### config.mk
export PLATFORM = asap7
export DESIGN_NAME = pipe_trace_buffer
export DESIGN_NICKNAME = d
export VERILOG_FILES = /design/src/rtl/trace_pkg.sv /design/src/rtl/trace_ram.sv /design/src/rtl/pipe_trace_buffer.sv
export SDC_FILE = /design/constraint.sdc
export NUM_CORES = 2
export LEC_CHECK = 0
export BUFFER_PORTS_ARGS = -buffer_cell BUFx2_ASAP7_75t_R
export CORE_ASPECT_RATIO = 1.25
export CORE_MARGIN = 1
export CORE_UTILIZATION = 60
export CORNER = WC
export CTS_CLUSTER_SIZE = 14
export DETAILED_ROUTE_END_ITERATION = 10
export PLACE_DENSITY_LB_ADDON = 0.12
export SYNTH_ARGS = -nofsm -noshare
export SYNTH_HDL_FRONTEND = slang
export SYNTH_SLANG_ARGS = --single-unit
### constraint.sdc
# times in ps, capacitances in fF
create_clock -name clk -period 880 [get_ports clk]
set_input_delay 132 -clock clk [delete_from_list [all_inputs] [get_ports clk]]
set_output_delay 132 -clock clk [all_outputs]
set_load 0.5 [all_outputs]
### src/rtl/trace_pkg.sv
// Shared encodings and record sizing for the pipeline trace buffer.
// The state and mode values are visible to software, so their numeric values are fixed.
package trace_pkg;

  typedef enum logic [1:0] {
    ST_IDLE    = 2'd0,
    ST_ARMED   = 2'd1,
    ST_CAPTURE = 2'd2,
    ST_DONE    = 2'd3
  } state_t;

  typedef enum logic [1:0] {
    MODE_CONTINUOUS = 2'd0,
    MODE_ONESHOT    = 2'd1,
    MODE_TRIGGER    = 2'd2
  } mode_t;

  localparam int NUM_CH_DEF = 5;
  localparam int DATA_W_DEF = 16;
  localparam int CNT_W_DEF  = 32;

  localparam int FLAG_HALT   = 0;
  localparam int FLAG_OPCODE = 1;
  localparam int FLAG_FUNCT  = 2;

  // A record is {timestamp, packed channels}.
  function automatic int rec_width(input int cnt_w, input int num_ch, input int data_w);
    return cnt_w + num_ch * data_w;
  endfunction

  localparam int REC_W = rec_width(CNT_W_DEF, NUM_CH_DEF, DATA_W_DEF);

  // Encoding 3 is not a separate mode; it behaves as one-shot.
  function automatic mode_t decode_mode(input logic [1:0] m);
    case (m)
      2'd0:    return MODE_CONTINUOUS;
      2'd2:    return MODE_TRIGGER;
      default: return MODE_ONESHOT;
    endcase
  endfunction

endpackage

### src/rtl/trace_ram.sv
// Trace storage: one synchronous write port and one asynchronous read port.
// The asynchronous read lets the buffer present its oldest entry with no added latency.
module trace_ram
  import trace_pkg::*;
#(
  parameter int DEPTH = 32,
  parameter int W     = REC_W,
  localparam int AW   = $clog2(DEPTH)
) (
  input  logic          clk,
  input  logic          wr_en,
  input  logic [AW-1:0] wr_addr,
  input  logic [W-1:0]  wr_data,
  input  logic [AW-1:0] rd_addr,
  output logic [W-1:0]  rd_data
);

  logic [W-1:0] mem [DEPTH];

  always_ff @(posedge clk) begin
    if (wr_en) mem[wr_addr] <= wr_data;
  end

  assign rd_data = mem[rd_addr];

endmodule

### src/rtl/pipe_trace_buffer.sv
// Circular capture of timestamped pipeline probe snapshots, with sticky event flags
// and a show-ahead valid/ready readout port.
module pipe_trace_buffer
  import trace_pkg::*;
#(
  parameter int NUM_CH    = 5,
  parameter int DATA_W    = 16,
  parameter int DEPTH     = 32,
  parameter int CNT_W     = 32,
  parameter int POST_TRIG = 16
) (
  input  logic                             clk,
  input  logic                             reset,
  input  logic                             sample_en,
  input  logic [NUM_CH*DATA_W-1:0]         ch_data,
  input  logic [1:0]                       mode,
  input  logic                             arm,
  input  logic                             trigger,
  input  logic                             halt_in,
  input  logic                             opcode_err_in,
  input  logic                             funct_err_in,
  input  logic                             rd_ready,
  output logic                             rd_valid,
  output logic [CNT_W+NUM_CH*DATA_W-1:0]   rd_data,
  output logic [$clog2(DEPTH):0]           count,
  output logic [CNT_W-1:0]                 cycle_count,
  output logic [1:0]                       state,
  output logic [2:0]                       flags,
  output logic                             overflow
);

  localparam int AW = $clog2(DEPTH);
  localparam int RW = rec_width(CNT_W, NUM_CH, DATA_W);
  localparam int PW = $clog2(POST_TRIG + 1);
  localparam logic [AW:0] FULL = (AW+1)'(DEPTH);

  // Handshake: an entry transfers on a cycle where rd_valid and rd_ready are both high;
  // rd_data is stable while rd_valid is high and rd_ready is low.

  state_t        state_q, state_d;
  mode_t         mode_q;
  logic [AW-1:0] head_q, tail_q;
  logic [AW:0]   count_q, count_upd;
  logic [PW-1:0] post_q, post_d;
  logic [2:0]    flags_q;
  logic          ovf_q;
  logic [CNT_W-1:0] cyc_q;

  logic full, pop, wr_req, wr_en, overwrite, drop, adv_head;

  assign full     = (count_q == FULL);
  assign rd_valid = (count_q != '0);
  assign pop      = rd_valid && rd_ready && !arm;
  assign wr_req   = (state_q == ST_CAPTURE) && sample_en && !arm;

  // A pop in the same cycle frees a slot, so a full buffer only overwrites or drops without one.
  always_comb begin
    wr_en     = 1'b0;
    overwrite = 1'b0;
    drop      = 1'b0;
    if (wr_req) begin
      if (!full || pop) begin
        wr_en = 1'b1;
      end else if (mode_q == MODE_CONTINUOUS) begin
        wr_en     = 1'b1;
        overwrite = 1'b1;
      end else if (mode_q == MODE_TRIGGER) begin
        drop = 1'b1;
      end
    end
  end

  assign adv_head  = pop || overwrite;
  assign count_upd = count_q + (AW+1)'(wr_en) - (AW+1)'(adv_head);

  always_comb begin
    state_d = state_q;
    post_d  = post_q;
    if (arm) begin
      state_d = (decode_mode(mode) == MODE_TRIGGER) ? ST_ARMED : ST_CAPTURE;
    end else begin
      case (state_q)
        ST_ARMED: begin
          if (trigger) begin
            state_d = ST_CAPTURE;
            post_d  = PW'(POST_TRIG);
          end
        end
        ST_CAPTURE: begin
          if (mode_q == MODE_ONESHOT && wr_en && count_upd == FULL) state_d = ST_DONE;
          // Dropped samples still consume the post-trigger budget.
          if (mode_q == MODE_TRIGGER && wr_req) begin
            post_d = post_q - PW'(1);
            if (post_q == PW'(1)) state_d = ST_DONE;
          end
          if (halt_in) state_d = ST_DONE;
        end
        default: ;
      endcase
    end
  end

  always_ff @(posedge clk or negedge reset) begin
    if (!reset) begin
      state_q <= ST_IDLE;
      post_q  <= '0;
    end else begin
      state_q <= state_d;
      post_q  <= post_d;
    end
  end

  always_ff @(posedge clk or negedge reset) begin
    if (!reset) begin
      mode_q  <= MODE_CONTINUOUS;
      head_q  <= '0;
      tail_q  <= '0;
      count_q <= '0;
      flags_q <= '0;
      ovf_q   <= 1'b0;
      cyc_q   <= '0;
    end else begin
      cyc_q <= cyc_q + CNT_W'(1);
      if (arm) begin
        mode_q  <= decode_mode(mode);
        head_q  <= '0;
        tail_q  <= '0;
        count_q <= '0;
        flags_q <= '0;
        ovf_q   <= 1'b0;
      end else begin
        if (wr_en)    tail_q <= tail_q + AW'(1);
        if (adv_head) head_q <= head_q + AW'(1);
        count_q <= count_upd;
        if (overwrite || drop) ovf_q <= 1'b1;
        if (state_q != ST_IDLE) begin
          flags_q[FLAG_HALT]   <= flags_q[FLAG_HALT]   | halt_in;
          flags_q[FLAG_OPCODE] <= flags_q[FLAG_OPCODE] | opcode_err_in;
          flags_q[FLAG_FUNCT]  <= flags_q[FLAG_FUNCT]  | funct_err_in;
        end
      end
    end
  end

  trace_ram #(
    .DEPTH (DEPTH),
    .W     (RW)
  ) u_ram (
    .clk     (clk),
    .wr_en   (wr_en),
    .wr_addr (tail_q),
    .wr_data ({cyc_q, ch_data}),
    .rd_addr (head_q),
    .rd_data (rd_data)
  );

  assign count       = count_q;
  assign cycle_count = cyc_q;
  assign state       = state_q;
  assign flags       = flags_q;
  assign overflow    = ovf_q;

endmodule

== Yosys cells after proc, flatten, opt, wreduce, memory -nomap -nowiden ==
Memories as Yosys holds them, arrays and structs flattened.
Index checks and enable logic that the tools add are counted.
Cells by class
  bitwise operators: 4
  equal/unequal tests: 12
  mux-type cells: 33
  reduce and logical (&&, ||, !) cells: 24
  add/subtract/negate cells: 6
Operators by type and width (number)
  $add 32x1->32 const B: 1
  $mux 5: 6
  $mux 2: 8
  $mux 1: 13
  $eq 6x6->1 const B: 2
  $reduce_bool 2->1: 6
  $add 5x1->5 const B: 2
  $pmux 5 s2: 1
  $eq 2x2->1 const B: 4
  $pmux 2 s2: 2
  $logic_and 1x1->1: 7
  $add 6x1->6: 1
  $mux 3: 2
  $mux 6: 1
  $reduce_bool 6->1: 1
  $sub 6x1->6: 1
  $eq 5x1->1 const B: 1
  $sub 5x1->5 const B: 1
  $eq 2x1->1 const B: 2
  $logic_not 2->1: 2
  $reduce_and 4->1: 1
  $logic_or 1x1->1: 3
  $ne 3x3->1 const B: 1
  $or 1x1->1: 3
  other kinds (6): 7
Storage, ports and cells
  logic and storage cells: 89
  memory bits (writable): 3584
  output and inout bits: 157
  memories kept: 1
  input bits: 91
  bits in registers: 61
Memory list
  u_ram.mem: depth 32, width 112, read ports 1, clocked after Yosys merged registers in 0, write ports 1, RTL line trace_ram.sv:18  | logic [W-1:0] mem [DEPTH];

== Depth between registers and ports, before layout ==
  depth in word-level cells: 16
  depth in mapped cells: 14
  depth with buffers taken out: 12

== By module ==
From an unflattened synthesis, not the netlist that was laid out.
Unflattened totals
  cell total of the unflattened synthesis: 19162
  area, all modules: 2428.401 um^2
Modules (own cells, without submodules)
  trace_ram: instances 1, cells an instance 18844, sequential area each 1045.094 um^2, area each 2381.730 um^2
  pipe_trace_buffer: instances 1, cells an instance 318, sequential area each 23.124 um^2, area each 46.671 um^2

== Least setup slack after synthesis ==
Ideal clock, no wire load.
  kind: in2reg
  from: in arm
  to: reg state_q[0] (netlist: state[0])
  slack: 185.4 ps
  stages on the path: 13
  required time: 846.0 ps
  buffers on the path: 2
  library setup time: 34.0 ps
  data arrival time: 660.7 ps
  cells stage by stage: BUFx2 -> OR4x1 -> BUFx2 -> AO21x1 -> AO21x1 -> FAx1 -> INVx1 -> OR4x1 -> AND2x2 -> XNOR2x2 -> AND3x1 -> AND4x1 -> OA21x2
On the way
  longest elaborated chain between the ends: 15
  elaborated cells between the ends (all ways): 24
  classes of those cells: add/sub (2); eq/ne (2); mux (10); reduce/logical (10)
RTL lines
  start, declared: RTL line pipe_trace_buffer.sv:17  | input logic arm,
  $logic_not 1->1: RTL line pipe_trace_buffer.sv:53, pipe_trace_buffer.sv:54
  $logic_and 1x1->1: RTL line pipe_trace_buffer.sv:53  | assign pop = rd_valid && rd_ready && !arm;
  $logic_or 1x1->1: RTL line pipe_trace_buffer.sv:62  | if (!full || pop) begin
  $mux 1: RTL line pipe_trace_buffer.sv:62
  $mux 1: RTL line pipe_trace_buffer.sv:61  | if (wr_req) begin
  $add 6x1->6 or $logic_or 1x1->1 (tied branches): RTL line pipe_trace_buffer.sv:74, pipe_trace_buffer.sv:73
  $sub 6x1->6: RTL line pipe_trace_buffer.sv:74  | assign count_upd = count_q + (AW+1)'(wr_en) - (AW+1)'(adv_head);
  $eq 6x6->1: RTL line pipe_trace_buffer.sv:90  | if (mode_q == MODE_ONESHOT && wr_en && count_upd == FULL) state_d = ST_DONE;
  $logic_and 1x1->1: RTL line pipe_trace_buffer.sv:90
  $mux 2: RTL line pipe_trace_buffer.sv:90
  $mux 2: RTL line pipe_trace_buffer.sv:94  | if (post_q == PW'(1)) state_d = ST_DONE;
  $mux 2: RTL line pipe_trace_buffer.sv:92  | if (mode_q == MODE_TRIGGER && wr_req) begin
  $mux 2: RTL line pipe_trace_buffer.sv:96  | if (halt_in) state_d = ST_DONE;
  $pmux 2 s2: RTL line pipe_trace_buffer.sv:82  | case (state_q)
  $mux 2: RTL line pipe_trace_buffer.sv:79  | if (arm) begin
  end signal, assigned: RTL line pipe_trace_buffer.sv:108  | state_q <= state_d;
  end, declared: RTL line pipe_trace_buffer.sv:40  | state_t state_q, state_d;
Several ways; a longest one is shown, not always the timed one.
A chain may end at the register's enable or synchronous reset.

== Worst setup path after layout ==
  from: reg head_q[1]
  to: out rd_data[58]
On the way
  longest elaborated chain between the ends: 1
RTL lines
  start, declared: RTL line pipe_trace_buffer.sv:42  | logic [AW-1:0] head_q, tail_q;
  start signal, assigned: RTL line pipe_trace_buffer.sv:133  | if (adv_head) head_q <= head_q + AW'(1);
  $mem_v2 32x112
  end, declared: RTL line pipe_trace_buffer.sv:24  | output logic [CNT_W+NUM_CH*DATA_W-1:0] rd_data,
No other way between the ends.

==> results.py <==
metrics = {
    "timing": {
        "hold_slack_ps": 40.24,
        "setup_slack_ps": -15.13,
        "tightest_slew_ps": 312.0,
        "skew_ps": 15.36,
        "setup_viol": 14,
        "slew_headroom_pct": 2.498,
        "slew_violations": 0,
        "hold_viol_final": 0,
        "fin_crit_sh_pct": 101.7,
        "period_needed_ps": 895.1,
        "rsz0062_at_grt": "yes",
        "fmax_ghz": 1.117,
    },
    "pwr": {
        "peakVddDrop_v": 0.002233,
        "p_per_area_mw_per_mm2": 4148,
        "finalPower_mw": 10.85,
        "leakagePower_nw": 37940,
    },
    "detailed_routing": {
        "drt.antenna.violating_nets": 0,
        "dr.pass1.iters": 5,
        "wl_m2_um": 22540,
        "wl_um": 65680,
        "dr_wl_m3_um": 32930,
        "vias": 178500,
        "via_per_inst": 8.734,
        "highest_layer": "M7",
        "wl_per_cell_um": 3.214,
        "wl_m4_um": 8883,
        "dr.first_iter.drc_count": 4431,
        "route.detailed.drc": 0,
    },
    "yosys": {
        "synth_most_common_cell": "DFFHQNx1",
        "synth-seq-area-share_pct": 43.22,
        "ys_ff_latch": 3645,
        "async_flop_share_pct": 1.674,
        "synth_cell_type_count": 29,
        "syn_area_mm2": 0.002472,
        "synth.top_cell.area_share_pct": 42.28,
        "synth_flop_cell": "DFFHQNx1",
        "synthTopCellsByCount": "DFFHQNx1 (3,584), AO21x1 (2,721), NAND2x1 (2,682)",
        "synthCells": 20110,
        "syn_avg_cell_area_um2": 0.1229,
        "yosysWarnings": 1,
        "yosys.area.top_type": "DFFHQNx1",
        "synth_area_leaders": "DFFHQNx1 (42%), AO21x1 (9.6%), NAND2x1 (9.5%)",
    },
    "critical_path": {
        "crit_required_ps": 748,
        "end_kind": "primary output",
        "reg2regPathDepth": 10,
        "r2r-end": "u_ram.mem[28][42]",
        "ff2ff_setup_slack_ps": 91,
        "startpoint_type": "flop",
        "r2r-start": "state[0]",
        "criticalPathCategory": "reg -> out",
        "crit_arrival_ps": 763,
        "crit_fanout": 35,
    },
    "floorplan": {
        "rows": 265,
        "start_util_pct": 60.23,
        "ios": 248,
        "core_mm2": 0.004103,
        "die_y_um": 73.76,
        "die_w_um": 59.41,
        "dieArea_mm2": 0.004381,
    },
    "cells_and_area": {
        "fin_area_mm2": 0.002615,
        "antenna_cells": 0,
        "layout-drive-gt1-share_pct": 28.92,
        "final_util_pct": 63.72,
        "syn_to_final_growth_pct": 5.790,
        "nets": 19690,
    },
    "worst_hold_path": {
        "worstHoldEndpoint": "flags[2]",
        "min_from": "funct_err_in",
        "whs_path_depth": 4,
        "hold_class": "in -> reg",
    },
    "run_status": {
        "violations": "setup timing",
        "status": "finished with violations",
    },
    "clocking": {
        "clockBufferDepth": 4,
        "numCtsBuffers": 298,
        "clk_pin_slew_ps": 18,
        "clock-sinks": 3645,
        "insertion_delay_ps": 178,
        "htree_num_levels": 5,
        "cts_tree": "built",
        "cts_root_buf": "BUFx16f",
    },
    "place": {
        "placed_area_mm2": 0.002449,
        "hpwlAfterDp_um": 37720,
        "place_ws_ps": 112.9,
        "port_buffers": 247,
        "gp_congestion": 0.5776,
    },
    "global_route": {
        "grt_use_total_pct": 17.09,
        "grt_overflow": 0,
        "grt_pass1_wl_um": 92900,
        "grt_pass1_vias": 150500,
        "grt_max_degree": 89,
    },
    "job": {
        "drv_cap": 0,
    },
}
## per-layer routing
metal	track usage (%)	up-vias
M3	36.78	13150
M2	40.41	99620
M4	3.337	1075
M7	0.01375	-
M1	-	64600
M5	2.246	16
M6	0	4
## cells in the final DEF, fill, tap and decap left out, drive strengths merged
| cell type | n |
|---|---|
| XOR2 | 1 |
| AO32 | 1 |
| NOR2 | 1341 |
| OA22 | 1 |
| OR4 | 10 |
| INV | 1865 |
| OR5 | 6 |
| OR3 | 1163 |
| AND2 | 1328 |
| TIEHI | 61 |
| AND5 | 3 |
| FA | 1 |
| OA211 | 1780 |
| OR2 | 13 |
| AO21 | 2721 |
| CKINVDC | 2 |
| OAI21 | 13 |
| AOI21 | 1 |
| NAND3 | 2 |
| DFFHQN | 3584 |
| XNOR2 | 32 |
| AND4 | 2 |
| AOI211 | 2 |
| BUF | 1380 |
| DFFASRHQN | 61 |
| NAND2 | 2682 |
| OA21 | 1115 |
| AND3 | 467 |
## sequential cells by signal, summed over array words and instances, names as in the netlist
| name | count |
|---|---|
| count | 6 |
| cycle_count | 32 |
| flags | 3 |
| head_q | 5 |
| mode_q | 2 |
| overflow | 1 |
| post_q | 5 |
| state | 2 |
| tail_q | 5 |
| u_ram.mem | 3584 |
## per-stage QoR
step                instances  TNS (ps)
global route            20440     -1228
detailed placement      20010         0
finish                  20440    -72.96
floorplan               20170         0
CTS                     20400    -335.2
global placement        20010         0
## layout make-up
class,count,area [µm²]
sequential,3645,1068
multi-input combinational,12690,1183
tap,797,23.24
tie,61,2.668
timing repair inverter,1,0.1166
inverter,1858,81.68
clock inverter,8,1.604
fill,21980,1489
clock buffer,333,133.4
timing repair buffer,1047,120.8
## how the worst max path moves through the flow
stage                     cells past startpoint  startpoint           to
after CTS                                    10   head_q[0]   rd_data[8]
final                                         9   head_q[1]  rd_data[58]
after global placement                       10   head_q[0]  rd_data[36]
after floorplan                              13         arm     state[0]
after detailed placement                     10   head_q[0]  rd_data[36]
after global routing                          9   head_q[1]  rd_data[58]
## worst max-delay path, cell delays in order, from the launching register on
cell	delay, ps
DFFASRHQNx1	92
BUFx6f	47
BUFx10	46
BUFx16f	72
OA211x2	71
OR3x1	54
AND3x1	31
OR3x1	44
AND2x2	35
BUFx2	29
## cells by family after synthesis
kind of cell             count (synthesis)  synth area share, %
buffers and inverters                 3783                8.968
other                                    1             0.001770
AND/OR/NAND/NOR                       7017                24.86
adder cells (fa/ha/maj)                  1             0.008259
flip-flops                            3645                43.22
XOR/XNOR                                33               0.2147
AO/OA/AOI/OAI                         5634                22.73
## power by group
part | internal, mW | total (mW) | switching (mW)
Clock | 2.71 | 4.14 | 1.43
Sequential | 4.15 | 4.26 | 0.101
Combinational | 1.36 | 2.44 | 1.06
## timing repair
| action | in CTS | in global routing |
|---|---|---|
| setup buffers | 17 | 7 |
| setup endpoints to repair | 112 | 104 |
| hold buffers | 13 | 0 |
| endpoints found under the hold margin | 37 | 0 |
| gates resized for setup | 401 | 128 |
| gates cloned | 19 | 28 |
| pin swaps | 17 | 25 |
Note: power is estimated with default switching activity, not from simulation.
